### src/rtl/cpu_pkg.sv
// cpu_pkg: shared state, instruction class, ALU and jump-condition encodings for the 8-bit CPU
package cpu_pkg;
  typedef enum logic [2:0] {
    S_START, S_FETCH, S_DECODE, S_OPERAND, S_LOAD, S_STORE, S_ALU, S_HALT
  } state_t;
  localparam logic [1:0] CLS_ALU   = 2'b00;
  localparam logic [1:0] CLS_LOAD  = 2'b01;
  localparam logic [1:0] CLS_STORE = 2'b10;
  localparam logic [1:0] CLS_JUMP  = 2'b11;
  localparam logic [2:0] ALU_STOP = 3'd0;
  localparam logic [2:0] ALU_ADD  = 3'd1;
  localparam logic [2:0] ALU_SUB  = 3'd2;
  localparam logic [2:0] ALU_AND  = 3'd3;
  localparam logic [2:0] ALU_OR   = 3'd4;
  localparam logic [2:0] ALU_XOR  = 3'd5;
  localparam logic [1:0] JMP_ALWAYS = 2'd0;
  localparam logic [1:0] JMP_ZERO   = 2'd1;
  localparam logic [1:0] JMP_CARRY  = 2'd2;
  localparam logic [1:0] JMP_NEVER  = 2'd3;
  function automatic logic is_alu_op(input logic [2:0] s);
    return s inside {[ALU_ADD:ALU_XOR]};
  endfunction
endpackage

### src/rtl/cpu_ctrl_if.sv
// cpu_ctrl_if: memory request/ack bus between the control sequencer and memory
interface cpu_ctrl_if;
  logic       mem_req;
  logic       mem_we;
  logic [7:0] mem_addr;
  logic [7:0] mem_wdata;
  logic [7:0] mem_rdata;
  logic       mem_ack;
  modport master(output mem_req, mem_we, mem_addr, mem_wdata, input mem_rdata, mem_ack);
  modport slave(input mem_req, mem_we, mem_addr, mem_wdata, output mem_rdata, mem_ack);
endinterface

### src/rtl/cpu_pc.sv
// cpu_pc: 8-bit program counter, load has priority over increment
module cpu_pc #(
  parameter logic [7:0] RESET_PC = 8'h00
) (
  input  logic       clk,
  input  logic       rst,
  input  logic       inc,
  input  logic       ld,
  input  logic [7:0] d,
  output logic [7:0] pc
);
  always_ff @(posedge clk)
    if (!rst) pc <= RESET_PC;
    else if (ld) pc <= d;
    else if (inc) pc <= pc + 8'd1;
endmodule

### src/rtl/cpu_ctrl.sv
// cpu_ctrl: fetch/decode/execute sequencer owning PC, IR, operand latch and flags
module cpu_ctrl
  import cpu_pkg::*;
#(
  parameter logic [7:0] RESET_PC = 8'h00
) (
  input  logic             clk,
  input  logic             rst,
  cpu_ctrl_if.master       mem,
  input  logic [7:0]       reg_a,
  output logic             a_we,
  output logic             a_src,
  output logic             b_we,
  output logic [2:0]       alu_op,
  input  logic [7:0]       alu_result,
  input  logic             alu_carry,
  output logic             halted,
  output logic             flag_zero,
  output logic             flag_carry
);
  state_t     state, nxt;
  logic [7:3] ir;
  logic [7:0] opnd, pc;
  logic [1:0] cls;
  logic [2:0] sub;
  logic       ack, take, alu_do, ld_ack;
  assign cls    = ir[7:6];
  assign sub    = ir[5:3];
  assign ack    = mem.mem_req && mem.mem_ack;
  assign take   = sub[1:0] == JMP_ALWAYS || (sub[1:0] == JMP_ZERO && flag_zero) ||
                  (sub[1:0] == JMP_CARRY && flag_carry);
  assign alu_do = state == S_ALU && is_alu_op(sub);
  assign ld_ack = state == S_LOAD && ack;
  assign mem.mem_req   = state inside {S_FETCH, S_OPERAND, S_LOAD, S_STORE};
  assign mem.mem_we    = state == S_STORE;
  assign mem.mem_addr  = state inside {S_FETCH, S_OPERAND} ? pc :
                         state inside {S_LOAD, S_STORE} ? opnd : 8'h00;
  assign mem.mem_wdata = state == S_STORE ? reg_a : 8'h00;
  assign a_we   = alu_do || (ld_ack && !sub[0]);
  assign b_we   = ld_ack && sub[0];
  assign a_src  = alu_do;
  assign alu_op = alu_do ? sub : 3'd0;
  assign halted = state == S_HALT;
  cpu_pc #(.RESET_PC(RESET_PC)) u_pc (
    .clk(clk),
    .rst(rst),
    .inc(ack && state inside {S_FETCH, S_OPERAND}),
    .ld (ack && state == S_OPERAND && cls == CLS_JUMP && take),
    .d  (mem.mem_rdata),
    .pc (pc)
  );
  always_comb begin
    nxt = state;
    unique case (state)
      S_START:   nxt = S_FETCH;
      S_FETCH:   nxt = ack ? S_DECODE : S_FETCH;
      S_DECODE:  nxt = cls != CLS_ALU ? S_OPERAND : sub == ALU_STOP ? S_HALT : S_ALU;
      S_OPERAND: nxt = !ack ? S_OPERAND : cls == CLS_LOAD ? S_LOAD :
                       cls == CLS_STORE ? S_STORE : S_FETCH;
      S_LOAD:    nxt = ack ? S_FETCH : S_LOAD;
      S_STORE:   nxt = ack ? S_FETCH : S_STORE;
      S_ALU:     nxt = S_FETCH;
      S_HALT:    nxt = S_HALT;
      default:   nxt = S_START;
    endcase
  end
  always_ff @(posedge clk)
    if (!rst) begin
      state      <= S_START;
      ir         <= '0;
      opnd       <= '0;
      flag_zero  <= 1'b0;
      flag_carry <= 1'b0;
    end else begin
      state <= nxt;
      if (state == S_FETCH && ack) ir <= mem.mem_rdata[7:3];
      if (state == S_OPERAND && ack) opnd <= mem.mem_rdata;
      if (alu_do) begin
        flag_zero  <= alu_result == 8'h00;
        flag_carry <= (sub == ALU_ADD || sub == ALU_SUB) && alu_carry;
      end
    end
endmodule

### src/flat_wrapper.sv
// flat-port wrapper written by rule: the top's interface ports become plain ports
module cpu_ctrl_flat import cpu_pkg::*;
#(
  parameter logic [7:0] RESET_PC = 8'h00
)
  (clk, rst, reg_a, a_we, a_src, b_we, alu_op, alu_result, alu_carry, halted, flag_zero, flag_carry, mem_mem_req, mem_mem_we, mem_mem_addr, mem_mem_wdata, mem_mem_rdata, mem_mem_ack);
  cpu_ctrl_if mem_i ();
  input  logic clk;
  input  logic rst;
  input  logic [7:0] reg_a;
  output logic a_we;
  output logic a_src;
  output logic b_we;
  output logic [2:0] alu_op;
  input  logic [7:0] alu_result;
  input  logic alu_carry;
  output logic halted;
  output logic flag_zero;
  output logic flag_carry;
  output wire logic [$bits(mem_i.mem_req)-1:0] mem_mem_req;
  output wire logic [$bits(mem_i.mem_we)-1:0] mem_mem_we;
  output wire logic [$bits(mem_i.mem_addr)-1:0] mem_mem_addr;
  output wire logic [$bits(mem_i.mem_wdata)-1:0] mem_mem_wdata;
  input wire logic [$bits(mem_i.mem_rdata)-1:0] mem_mem_rdata;
  input wire logic [$bits(mem_i.mem_ack)-1:0] mem_mem_ack;
  assign mem_mem_req = mem_i.mem_req;
  assign mem_mem_we = mem_i.mem_we;
  assign mem_mem_addr = mem_i.mem_addr;
  assign mem_mem_wdata = mem_i.mem_wdata;
  assign mem_i.mem_rdata = mem_mem_rdata;
  assign mem_i.mem_ack = mem_mem_ack;
  cpu_ctrl #(.RESET_PC(RESET_PC)) u_core (.clk(clk), .rst(rst), .mem(mem_i), .reg_a(reg_a), .a_we(a_we), .a_src(a_src), .b_we(b_we), .alu_op(alu_op), .alu_result(alu_result), .alu_carry(alu_carry), .halted(halted), .flag_zero(flag_zero), .flag_carry(flag_carry));
endmodule
### config.mk
export PLATFORM = asap7
export DESIGN_NAME = cpu_ctrl_flat
export DESIGN_NICKNAME = d
export VERILOG_FILES = /design/src/rtl/cpu_pkg.sv /design/src/rtl/cpu_ctrl_if.sv /design/src/rtl/cpu_pc.sv /design/src/rtl/cpu_ctrl.sv /design/src/flat_wrapper.sv
export SDC_FILE = /design/constraint.sdc
export NUM_CORES = 1
export LEC_CHECK = 0
export ABC_AREA = 1
export BUFFER_PORTS_ARGS = -buffer_cell BUFx2_ASAP7_75t_R
export CORE_MARGIN = 2
export CORE_UTILIZATION = 25
export CORNER = TC
export CTS_BUF_LIST = BUFx8_ASAP7_75t_R
export DETAILED_ROUTE_END_ITERATION = 10
export HOLD_SLACK_MARGIN = 10.0
export PLACE_DENSITY = 0.58
export SLEW_MARGIN = 10
export SYNTH_ARGS = -nofsm -noshare
export SYNTH_HDL_FRONTEND = slang
export SYNTH_SLANG_ARGS = --single-unit
### constraint.sdc
# times in ps, capacitances in fF
create_clock -name clk -period 229 [get_ports clk]
set_input_delay 34.35 -clock clk [delete_from_list [all_inputs] [get_ports clk]]
set_output_delay 34.35 -clock clk [all_outputs]
set_load 1 [all_outputs]
* Yosys cells after proc, flatten, opt, wreduce, memory -nomap -nowiden
Index checks and enable logic that the tools add are counted.
** Storage, ports and cells
- Logic and storage cells :: 67
- Register bits :: 26
- Input port bits :: 28
- Output and inout bits :: 27
** Cells by class
- Add/subtract/negate cells :: 1
- Muxes and demuxes :: 15
- Magnitude comparators :: 2
- Equal/unequal tests :: 14
- Reduce and logical (&&, ||, !) cells :: 29
** Operator list (count)
- two-way mux 8 bit :: 5
- two-way mux 3 bit :: 7
- case mux 3 bit (7 select lines) :: 1
- logical AND 1 bit :: 14
- == test 3 bit, second input constant :: 4
- == test 3 x 2 -> 1 bit, second input constant :: 3
- adder 8 x 1 -> 8 bit, second input constant :: 1
- zero test 8 bit :: 1
- nonzero test 2 bit :: 4
- == test 2 bit, second input constant :: 3
- == test 3 x 1 -> 1 bit, second input constant :: 2
- zero test 3 bit :: 2
- == test 2 x 1 -> 1 bit, second input constant :: 2
- logical OR 1 bit :: 4
- nonzero test 4 bit :: 1
- >= comparator 3 x 1 -> 1 bit, second input constant :: 1
- less-or-equal comparator 3 bit, second input constant :: 1
- zero test 2 bit :: 1
- two-way mux 2 bit :: 1
- OR reduction 2 bit :: 1
- zero test 1 bit :: 1
- two-way mux 1 bit :: 1

* Depth between registers and ports, before layout
Gate-level depths: netlist of the first run.
- Depth in word-level cells :: 7
- Depth in mapped cells :: 8
- Depth with buffers taken out :: 8

* Cells and area by module
Synthesis of the first run repeated with hierarchy kept, for this count alone.
** Unflattened totals
- Cells, all modules :: 237
- Area total of the unflattened synthesis :: 28.635 µm²
** Modules (own cells, without submodules)
- cpu_ctrl :: instances 1, cells each 171, area each 20.106 µm², seq. area each 5.249 µm²
- cpu_pc :: instances 1, cells each 66, area each 8.529 µm², seq. area each 2.333 µm²

* Worst setup path after synthesis of the first run
No wires, ideal clock.
- Kind :: flip-flop to flip-flop
- Start :: register u_core.state[0]
- End :: register u_core.u_pc.pc[6]
- Setup time :: 20.3 ps
- Setup slack :: -22.3 ps
- Stages on the path, launching flop included :: 9
- Clock period less this slack :: 251.3 ps
- Path buffers :: 1
- Arrival time :: 231.0 ps
- Required time :: 208.7 ps
- Cell sequence :: DFFHQNx1 -> INVx2 -> AND3x1 -> BUFx6f -> NAND2x2 -> NOR2x2 -> OAI21x1 -> AND2x4 -> NOR2x2
** Between the ends
- Word-level cells in the longest chain between the ends :: 7
- Elaborated cells on any way between the ends :: 13
- Classes of those cells :: 4 x eq/ne; 1 x mux; 8 x reduce/logical
** RTL lines
- start: declaration :: RTL line cpu_ctrl.sv:21 : state_t state, nxt;
- start signal: assignment :: RTL line cpu_ctrl.sv:75 : state <= nxt;
- == test 3 x 1 -> 1 bit (tied with other cells) :: RTL line cpu_ctrl.sv:34, cpu_ctrl.sv:47
- nonzero test 4 bit :: RTL line cpu_ctrl.sv:34 : assign mem.mem_req = state inside {S_FETCH, S_OPERAND, S_LOAD, S_STORE};
- logical AND 1 bit :: RTL line cpu_ctrl.sv:29 : assign ack = mem.mem_req && mem.mem_ack;
- logical AND 1 bit (3 in series) :: RTL line cpu_ctrl.sv:48 : .ld (ack && state == S_OPERAND && cls == CLS_JUMP && take),
- two-way mux 8 bit / nonzero test 2 bit (equally long branches)
- end signal: assignment :: RTL line cpu_pc.sv:15 : else if (inc) pc <= pc + 8'd1;
- end: declaration :: RTL line cpu_pc.sv:10 : output logic [7:0] pc
Parallel ways exist; a longest one is shown, timed or not.
A chain may end at the register's enable or synchronous reset.

* Final worst setup path of the first run
- Start :: register u_core.ir[4] (netlist name)
- End :: output port a_we
** Between the ends
- Word-level cells in the longest chain between the ends :: 4
- Elaborated cells on any way between the ends :: 5
- Classes of those cells :: 2 x order compare; 3 x reduce/logical
** RTL lines
- start: declaration :: RTL line cpu_ctrl.sv:22 : logic [7:3] ir;
- start signal: assignment :: RTL line cpu_ctrl.sv:76 : if (state == S_FETCH && ack) ir <= mem.mem_rdata[7:3];
- >= comparator 3 x 1 -> 1 bit / less-or-equal comparator 3 bit (equally long branches) :: RTL line cpu_pkg.sv:21 : return s inside {[ALU_ADD:ALU_XOR]};
- logical AND 1 bit * :: RTL line cpu_pkg.sv:21
- logical AND 1 bit * :: RTL line cpu_ctrl.sv:32 : assign alu_do = state == S_ALU && is_alu_op(sub);
- logical OR 1 bit * :: RTL line cpu_ctrl.sv:39 : assign a_we = alu_do || (ld_ack && !sub[0]);
- end: declaration :: RTL line flat_wrapper.sv:11 : output logic a_we;
Every way passes the cells marked *; elsewhere a longest branch is shown, timed or not.

==> qor.csv, run 1 <==
metric,value,unit
slew_headroom,82.5,%
maxCapViolations,0,
yosysWarnings,1,
drt-vias-per-instance,5.90,
ys.flop_type,DFFHQNx1,
worst_slack,-44.0,ps
synth.largest_area_cell,DFFHQNx1,
drtAntennaViolNets,0,
path_cells,"INVx2, BUFx3, AOI211x1, BUFx6f, AO21x1, BUFx3",
endpoint_kind,output port,
wl,726,um
async_flop_share,0,%
synth.area.top_cells,"DFFHQNx1, AOI21x1, OA21x2",
htree_levels,1,
cts_tree,done,
worstReg2RegStart,u_core.state[2],
vias,2370,
tightest_slew,55.9,ps
n_antenna_cell,0,
syn_area,26.0,sq um
grt_pass1_wl,1120,um
nFillCells,514,
cts.clk_slew.worst_paths,18,ps
violations,negative setup slack,
worst_hold_path.endpoint,u_core.u_pc.pc[0],
ys_seq_elements,26,
final_cells,402,
cp.arrival,239,ps
p_per_area,10500,nW/um^2
io_buffer_count,54,
die_y,14.2,um
synth.distinct_cells,27,
fin_worst_skew,1.71,ps
synth_cells,228,
hold_violations,0,
r2r_end,u_core.u_pc.pc[1],
fp.dieArea,201,sq um
run_status,finished with violations,
yosysSeqAreaShare,29.2,%
slowest_delay,66,ps
ios,55,
coreArea,101,sq um
grt_max_degree,15,
dieWidth,14.2,um
initial_core_util,25.7,%
drc,0,
rsz0062_at_grt,true,
slew_viol_final,0,
critPathKind,reg -> out,
final_nets,357,
drive_above_1_share,51.2,%
placementRows,37,
ir_drop,3.82,mV
drt_pre_antenna_iters,2,
drt-initial-drc-count,25,
timing.critical_path.mode_cell,BUFx3,
dp.cells,376,
period_needed,273,ps
setup_viol,35,
hpwl,563,um
gr-total-overflow,0,
r2r_setup_slack,-11,ps
holdBufCountCts,0,
fin_crit_sh,119,%
crit_family,buffers and inverters,
synth.avg_cell_area,0.114,sq um
hold_path.class,in -> reg,
cts_root_buf,BUFx8,
wire_per_inst,1.81,um
worstSetupStartpointType,register,
required,195,ps
synth_top_area_share,29.2,%
reg2reg_depth,9,
syn_to_final_growth,49.3,%
slowest_stage,DFFHQNx1,
cts_buffers,3,
place.gp.congestion,0.556,
grt_pass1_vias,2239,
hold_depth,3,
path_buf_inv,4,
synth_nets,256,
clock_path_buffers,2,
clk_latency,47,ps
fmax,3660,MHz
hp-start,mem_mem_rdata[0],
crit_fanout,6,
grt_usage,4.34,%
dp_slack,-24.8,ps
cts.sinks,26,
p_leak,43.5,nW
[registers in the layout (all words and copies together), names as in the netlist]
register,flops
u_core.flag_carry,1
u_core.flag_zero,1
u_core.ir,5
u_core.opnd,8
u_core.state,3
u_core.u_pc.pc,8
[area by class of cell]
class | count | area, sq um | share of cell area (%)
clock buffers | 4 | 0.700 | 1.81
inverters | 41 | 1.90 | 4.89
multi-input cells | 149 | 16.2 | 41.8
flip-flops and latches | 26 | 7.60 | 19.6
well taps | 74 | 2.16 | 5.57
repair buffers | 108 | 10.2 | 26.4
[what timing repair did]
item                                    in CTS  in global routing
setup buffers                               13                  6
cloned                                       3                  1
gates resized for setup                     40                  9
endpoints found under the setup margin      30                 41
pin swaps                                   19                 16
[cells by family (layout without fill, tap and decap cells)]
logic type	Yosys count	in the layout	synth area share [%]
xor gates and xnor gates	2	2	1.24
and+or+nand+nor	69	70	25.1
DFF	26	26	29.2
buffers and inverters	54	153	11.5
AOI/OAI and AO/OA	77	77	33.0
[worst reg2reg max path, delay by kind of cell (launching register included)]
| family | cells | stage delay (ps) |
|---|---|---|
| simple gates | 4 | 92 |
| compound gates | 2 | 28 |
| flops | 1 | 58 |
| buf+inv | 3 | 58 |
[cell usage in the layout (no fill, tap or decap)]
cell type / n
NOR2x2: 6
NOR3x1: 1
NAND2x2: 4
AO32x1: 8
OA21x2: 19
INVx2: 7
DFFHQNx1: 25
AND2x4: 5
OR4x1: 2
AOI211x1: 1
BUFx2: 41
BUFx8: 4
NAND3x1: 1
XNOR2x2: 1
INVx1: 34
XOR2x2: 1
OAI22x1: 1
BUFx3: 46
OA211x2: 8
AND3x2: 1
AND3x4: 1
NAND2x1: 12
AND3x1: 16
BUFx4f: 3
BUFx12f: 2
DFFHQNx2: 1
OR3x1: 5
BUFx6f: 16
OAI21x1: 15
NOR2x1: 14
AO21x1: 8
AND2x2: 2
AOI21x1: 17
[layer usage]
| metal | part of all wire, % | routed length [um] | track usage (%) |
|---|---|---|---|
| M2 | 40 | 288 | 9.61 |
| M3 | 47 | 341 | 8.67 |
| M4 | 10 | 74 | 1.69 |
| M5 | 3.2 | 23 | 1.10 |
| M6 | 0 | 0 | 0 |
| M7 | 0 | 0 | 0 |
[cells in the mapped netlist (5+ instances only)]
library cell / n
AND2x2: 6
AO21x1: 8
OA21x2: 19
NOR2x1: 16
DFFHQNx1: 26
NAND2x1: 15
INVx2: 5
INVx1: 36
OR3x1: 5
BUFx2: 9
AOI21x1: 17
OAI21x1: 15
AO32x1: 8
AND3x1: 18
OA211x2: 8
[through the flow]
step | power [mW] | hold slack (ps) | TNS [ps] | area (sq um) | util (%)
final | 0.407 | 15.7 | -834 | 38.8 | 38.4
after global routing | 0.419 | 16.3 | -1066 | 38.8 | 38.4
after CTS | 0.397 | 15.3 | -805 | 37.8 | 37.5
after detailed placement | 0.273 | 67.0 | -111 | 34.4 | 34.1
after global placement | 0.273 | 65.4 | -85.4 | 34.4 | 34.1
after floorplan | 0.235 | 43.8 | -58.5 | 26.2 | -
[power breakdown]
group          internal [mW]  switching (mW)
clock                 0.0595          0.0442
sequential             0.147         0.00645
combinational         0.0789          0.0704
total                  0.286           0.121
[worst max path at each step]
stage / end / cells past startpoint / slack, ps / from
after floorplan: u_core.u_pc.pc[6] / 8 / -20 / u_core.state[0]
after global placement: u_core.u_pc.pc[2] / 7 / -20 / u_core.state[0]
after detailed placement: u_core.u_pc.pc[2] / 7 / -25 / u_core.state[0]
after CTS: alu_op[1] / 7 / -45 / u_core.state[2]
after global routing: a_we / 6 / -51 / u_core.ir[4]
final: a_we / 6 / -44 / u_core.ir[4]
(Power assumes the default switching activity.)
==> inputs of run 2 (changes only) <==
--- a/config.mk
+++ b/config.mk
@@ -5,7 +5,6 @@
 export SDC_FILE = /design/constraint.sdc
 export NUM_CORES = 1
 export LEC_CHECK = 0
-export ABC_AREA = 1
 export BUFFER_PORTS_ARGS = -buffer_cell BUFx2_ASAP7_75t_R
 export CORE_MARGIN = 2
 export CORE_UTILIZATION = 25
==> run 2 against run 1 <==
Compared with the run above: the run still ends with negative setup slack unresolved; synthesized cell count is 14% lower; via count is 5.3% lower; clock power about the same; final cell count decreased by 7.0%; count of clock-buffer cells in the layout unchanged; first-iteration DRC count increased by 68%; power down 7.0%; synthesized area fell by 7.9%; die area decreased by 5.7%; largest power group unchanged; highest routed layer unchanged.
==> qor.csv, run 2 <==
metric,value,unit,change
cp.arrival,246,ps,was 239 ps
tightest_slew,55.2,ps,was 55.9 ps
synthXorXnorAreaFrac,0.671,%,was 1.24%
synth_top_area_share,31.7,%,was 29.2%
drt_pre_antenna_iters,4,,was 2
fp.dieArea,190,sq um,was 201 sq um
dieWidth,13.8,um,was 14.2 um
wl,713,um,was 726 um
grt_usage,4.39,%,was 4.34%
p_per_area,9890,nW/um^2,was 10500 nW/um^2
slew_viol_final,0,,unchanged
io_buffer_count,54,,unchanged
switchingPower,0.104,mW,was 0.121 mW
slowest_delay,72,ps,was 66 ps
p_leak,47.1,nW,was 43.5 nW
power.internal,0.274,mW,was 0.286 mW
yosysSeqAreaShare,31.7,%,was 29.2%
vias,2244,,was 2370
fin_worst_skew,2.95,ps,was 1.71 ps
drt-vias-per-instance,6.00,,was 5.90
synth_nets,223,,was 256
setup_viol,49,,was 35
dp_slack,-11.5,ps,was -24.8 ps
ios,55,,unchanged
grt_max_degree,16,,was 15
hpwl,506,um,was 563 um
fmax,3560,MHz,was 3660 MHz
hold_path.class,in -> reg,,unchanged
async_flop_share,0,%,unchanged
route.m4.wl,67,um,was 74 um
drt-initial-drc-count,42,,was 25
endpoint_kind,output port,,unchanged
htree_levels,1,,unchanged
synthSimpleGateAreaFrac,29.1,%,was 25.1%
slew_headroom,82.7,%,was 82.5%
clk_latency,47,ps,about the same
p_comb_share,33.5,%,was 36.7%
worst_slack,-51.6,ps,was -44.0 ps
synth_compound_area_share,28.8,%,was 33.0%
ys_seq_elements,26,,unchanged
grt_pass1_wl,1090,um,was 1120 um
swShare,27.5,%,was 29.8%
crit_family,flip-flops,,was buffers and inverters
dp.cells,351,,was 376
coreArea,91.9,sq um,was 101 sq um
m2_length,300,um,was 288 um
layout_common_cells,"BUFx3, BUFx2, BUFx6f",,"was BUFx3, BUFx2, INVx1"
yosysMostFrequentCell,DFFHQNx1,,was INVx1
syn_area,23.9,sq um,was 26.0 sq um
synth_comb_area_leader,simple AND/OR/NAND/NOR gates,,was compound AO/OA/AOI/OAI gates
final_nets,333,,was 357
cts_tree,done,,unchanged
syn_to_final_growth,60.1,%,was 49.3%
maxCapViolations,0,,unchanged
fin_util,41.7,%,was 38.4%
synth_cells,195,,was 228
grt_pass1_vias,2113,,was 2239
clock_path_buffers,2,,unchanged
n_antenna_cell,0,,unchanged
drtAntennaViolNets,0,,unchanged
placementRows,35,,was 37
synth.largest_area_cell,DFFHQNx1,,unchanged
synth.distinct_cells,29,,was 27
path_buf_inv,3,,was 4
drc,0,,unchanged
final_cells,374,,was 402
ir_drop,2.96,mV,was 3.82 mV
p_seq_share,39.5,%,was 37.8%
critPathKind,reg -> out,,unchanged
place.gp.congestion,0.517,,was 0.556
worstSetupStartpointType,register,,unchanged
fin_crit_sh,123,%,was 119%
period_needed,281,ps,was 273 ps
ys.flop_type,DFFHQNx1,,unchanged
top_regs,"u_core.opnd (8), u_core.u_pc.pc (8), u_core.ir (5)",,unchanged
synth.area.top_cells,"DFFHQNx1, OA211x2, NAND2x1",,"was DFFHQNx1, AOI21x1, OA21x2"
initial_core_util,26.0,%,was 25.7%
run_status,finished with violations,,unchanged
die_y,13.8,um,was 14.2 um
crit_fanout,4,,was 6
required,195,ps,about the same
cts.sinks,26,,unchanged
cts_buffers,3,,unchanged
yosysWarnings,1,,unchanged
rsz0062_at_grt,true,,unchanged
synth.avg_cell_area,0.123,sq um,was 0.114 sq um
wire_per_inst,1.91,um,was 1.81 um
cts.clk_slew.worst_paths,20,ps,was 18 ps
violations,negative setup slack,,unchanged
slowest_stage,DFFHQNx1,,unchanged
final_common_cell,BUFx3,,unchanged
gr-total-overflow,0,,unchanged
yosys.area_share.adder,0,%,unchanged
hold_violations,0,,unchanged
synthTopCellsByCount,"DFFHQNx1, NAND2x1, OA211x2",,"was INVx1, DFFHQNx1, OA21x2"
cts_root_buf,BUFx8,,unchanged
drive_above_1_share,61.8,%,was 51.2%
wl_m3,315,um,was 341 um
path_cells,"INVx6, NAND2x2, OR4x2, BUFx6f, NOR2x1, BUFx3",,"was INVx2, BUFx3, AOI211x1, BUFx6f, AO21x1, BUFx3"
holdBufCountCts,0,,unchanged
pwr-share-clk,27.0,%,was 25.5%
-- run 2: cell type report --
class | instances | area (sq um)
Timing Repair Buffer | 113 | 11.1
Multi-Input combinational cell | 142 | 15.8
Inverter | 19 | 1.02
Tap cell | 70 | 2.04
Fill cell | 446 | 53.6
Clock buffer | 4 | 0.700
Sequential cell | 26 | 7.58
-- run 2: final timing paths --
path	depth (start not counted)	endpoint	startpoint	slack, ps
setup reg to reg	9	u_core.flag_zero	u_core.state[1]	-25
hold reg to reg	2	u_core.u_pc.pc[7]	u_core.u_pc.pc[7]	77
setup / recovery	6	alu_op[1]	u_core.state[1]	-52
hold / removal	2	u_core.opnd[0]	mem_mem_rdata[0]	20
-- run 2: power by group through the flow --
stage	sequential, mW	clock [mW]	combinational (mW)
6_report	0.150	0.102	0.127
5_1_grt	0.150	0.108	0.132
4_1_cts	0.150	0.104	0.122
3_5_place_dp	0.156	0	0.0985
3_3_place_gp	0.156	0	0.0987
2_1_floorplan	0.155	0	0.0617
-- run 2: worst reg2reg max path: cells and delay by family (launching register included) --
| family | cells | stage delay [ps] |
|---|---|---|
| buffers and inverters | 5 | 79 |
| flip-flops | 1 | 72 |
| AND/OR/NAND/NOR | 3 | 65 |
| AO/OA/AOI/OAI | 1 | 34 |
-- run 2: layer usage --
layer	up-vias	GRT usage, %	part of all wire, %
M1	916	-	-
M2	1175	10.2	42
M3	129	7.80	44
M4	24	2.11	9.4
M5	0	1.34	4.2
M6	0	0	0
M7	-	0	0
-- run 2: cells by family after synthesis --
group           after synthesis
simple gates                 75
compound gates               61
buf+inv                      32
flops                        26
xor+xnor                      1
-- run 2: metrics by stage --
step                hold WS (ps)  power [mW]  TNS (ps)  instance area [sq um]
floorplan                   53.8       0.217      -196                   24.0
global placement            72.3       0.254     -90.4                   32.8
detailed placement          72.3       0.254      -126                   32.8
CTS                         21.0       0.376     -1085                   36.8
global route                20.2       0.390     -1495                   38.3
finish                      20.3       0.378     -1203                   38.3
-- run 2: repair_timing --
action	4_1_cts	5_1_grt
gates resized for setup	57	23
setup endpoints to repair	35	51
pin swaps	27	25
cloned	6	1
setup buffers	9	3
==> inputs of run 3 (changes only) <==
--- a/config.mk
+++ b/config.mk
@@ -13,7 +13,6 @@
 export DETAILED_ROUTE_END_ITERATION = 10
 export HOLD_SLACK_MARGIN = 10.0
 export PLACE_DENSITY = 0.58
-export SLEW_MARGIN = 10
 export SYNTH_ARGS = -nofsm -noshare
 export SYNTH_HDL_FRONTEND = slang
 export SYNTH_SLANG_ARGS = --single-unit
==> constraint.sdc (replaced) <==
# times in ps, capacitances in fF
create_clock -name clk -period 245 [get_ports clk]
set_input_delay 36.75 -clock clk [delete_from_list [all_inputs] [get_ports clk]]
set_output_delay 36.75 -clock clk [all_outputs]
set_load 10 [all_outputs]
==> run 3 against run 2 <==
Compared with the run above: the flow still finishes with violations (negative setup slack); sequential power fell by 5%; first-iteration DRC count fell by 40%; utilization fell by 0.97 points; sequential share of layout area rose by 0.51 points; critical path type unchanged; largest power group unchanged; highest routed layer unchanged.
==> qor.csv, run 3 (synthesized netlist as in run 2, its figures left out) <==
metric,value,unit,change
wire_per_inst,1.96,um,was 1.91 um
placementRows,35,,unchanged
layout_common_cells,"BUFx6f, BUFx2, BUFx3",,"was BUFx3, BUFx2, BUFx6f"
r2r_setup_slack,-19,ps,was -25 ps
drt-vias-per-instance,6.04,,was 6.00
cp.arrival,257,ps,was 246 ps
switchingPower,0.103,mW,was 0.104 mW
fin_hold_ws,21.4,ps,was 20.3 ps
grt_pass1_wl,1020,um,was 1090 um
hold_violations,0,,unchanged
fin_worst_skew,2.74,ps,was 2.95 ps
period_needed,294,ps,
power.internal,0.249,mW,was 0.274 mW
slowest_stage,DFFHQNx1,,unchanged
drc,0,,unchanged
fmax,3400,MHz,
path_buf_inv,2,,was 3
fin_crit_sh,120,%,
initial_core_util,26.0,%,unchanged
clock_path_buffers,2,,unchanged
cts.clk_slew.worst_paths,20,ps,about the same
cts_root_buf,BUFx8,,unchanged
crit_start,u_core.ir[4],,was u_core.state[1]
hp-start,mem_mem_rdata[2],,was mem_mem_rdata[0]
tightest_slew,64.8,ps,was 55.2 ps
endpoint_kind,output port,,unchanged
top_regs,"u_core.opnd (8), u_core.u_pc.pc (8), u_core.ir (5)",,unchanged
pwr-share-clk,27.5,%,was 27.0%
wl_m3,334,um,was 315 um
critPathKind,reg -> out,,unchanged
holdBufCountCts,0,,unchanged
hold_path.class,in -> reg,,unchanged
drtAntennaViolNets,0,,unchanged
htree_levels,1,,unchanged
worstReg2RegStart,u_core.ir[4],,was u_core.state[1]
slew_viol_final,0,,unchanged
crit_family,simple AND/OR/NAND/NOR gates,,was flip-flops
cts_buffers,3,,unchanged
drive_above_1_share,60.3,%,was 61.8%
fin_setup_tns,-1004,ps,was -1203 ps
drt-initial-drc-count,25,,was 42
drt_pre_antenna_iters,3,,was 4
worst_slack,-48.7,ps,was -51.6 ps
io_buffer_count,54,,unchanged
die_y,13.8,um,unchanged
coreArea,91.9,sq um,unchanged
hpwl,497,um,was 506 um
fp.dieArea,190,sq um,unchanged
p_leak,47.2,nW,was 47.1 nW
swShare,29.3,%,was 27.5%
maxCapViolations,0,,unchanged
worstSetupStartpointType,register,,unchanged
rsz0062_at_grt,true,,unchanged
run_status,finished with violations,,unchanged
path_cells,"AND3x1, OR4x2, INVx4, AO21x2, BUFx6f",,"was INVx6, NAND2x2, OR4x2, BUFx6f, NOR2x1, BUFx3"
p_seq_share,40.3,%,was 39.5%
required,208,ps,was 195 ps
slowest_delay,67,ps,was 72 ps
worst_hold_path.endpoint,u_core.opnd[2],,was u_core.opnd[0]
ios,55,,unchanged
reg2reg_depth,8,,was 9
cts.sinks,26,,unchanged
r2r_end,u_core.flag_zero,,unchanged
setup_viol,48,,was 49
clk_latency,48,ps,was 47 ps
hold_depth,2,,unchanged
vias,2155,,was 2244
place.gp.congestion,0.537,,was 0.517
n_antenna_cell,0,,unchanged
wl,700,um,was 713 um
p_comb_share,32.2,%,was 33.5%
final_nets,316,,was 333
grt_usage,4.06,%,was 4.39%
syn_to_final_growth,56.4,%,was 60.1%
route.m4.wl,55,um,was 67 um
m2_length,286,um,was 300 um
crit_fanout,5,,was 4
slew_headroom,79.8,%,was 82.7%
gr-total-overflow,0,,unchanged
p_per_area,9420,nW/um^2,was 9890 nW/um^2
ir_drop,3.57,mV,was 2.96 mV
final_common_cell,BUFx6f,,was BUFx3
dieWidth,13.8,um,unchanged
grt_max_degree,22,,was 16
cts_tree,done,,unchanged
grt_pass1_vias,1920,,was 2113
violations,negative setup slack,,unchanged
## run 3: cell count changes in the layout (fill, tap and decap cells not counted), sizes merged
| cell | before | now |
|---|---|---|
| AND3 | 14 | 13 |
| OA211 | 19 | 18 |
| BUF | 117 | 101 |
| NAND2 | 26 | 27 |
## run 3: repair_timing
item	CTS	global route
setup endpoints to repair	28	48
setup buffers	3	9
gates resized for setup	75	34
cloned	2	4
pin swaps	9	19
## run 3: cell type report
type	instances	area (sq um)
well taps	70	2.04
fillers	455	54.5
flip-flops and latches	26	7.60
multi-input cells	141	15.4
clock buffers	4	0.700
repair buffers	97	10.6
inverters	19	1.06
## run 3: metal layers
metal,track usage [%],up-vias,share of wire (%)
M2,9.14,1106,41
M5,1.11,0,3.3
M7,0,-,0
M3,7.74,137,48
M6,0,0,0
M4,1.74,34,7.9
M1,-,878,-
## run 3: power groups by stage
stage / Sequential (mW) / Clock (mW) / Combinational (mW)
3_5_place_dp: 0.146 / 0 / 0.0924
5_1_grt: 0.142 / 0.102 / 0.118
3_3_place_gp: 0.146 / 0 / 0.0926
2_1_floorplan: 0.145 / 0 / 0.0665
6_report: 0.142 / 0.0969 / 0.113
4_1_cts: 0.142 / 0.0978 / 0.0988
## run 3: through the flow
stage                     power [mW]  std cells  cell area (sq um)  setup slack (ps)  utilization (%)
final                          0.352        357               37.4             -48.7             40.7
after global routing           0.362        357               37.4             -56.3             40.7
after CTS                      0.339        346               35.4             -49.1             38.5
after detailed placement       0.239        337               32.1             -8.11             35.0
after global placement         0.239        337               32.1             -5.76             35.0
after floorplan                0.211        195               24.6             -10.7                -
## run 3: worst max-delay path by stage
stage          endpoint  slack, ps  cells past startpoint
2_1_floorplan      a_we        -11                      6
3_3_place_gp       a_we         -6                      5
3_5_place_dp       a_we         -8                      5
4_1_cts            a_we        -49                      6
5_1_grt            a_we        -56                      5
6_report           a_we        -49                      5
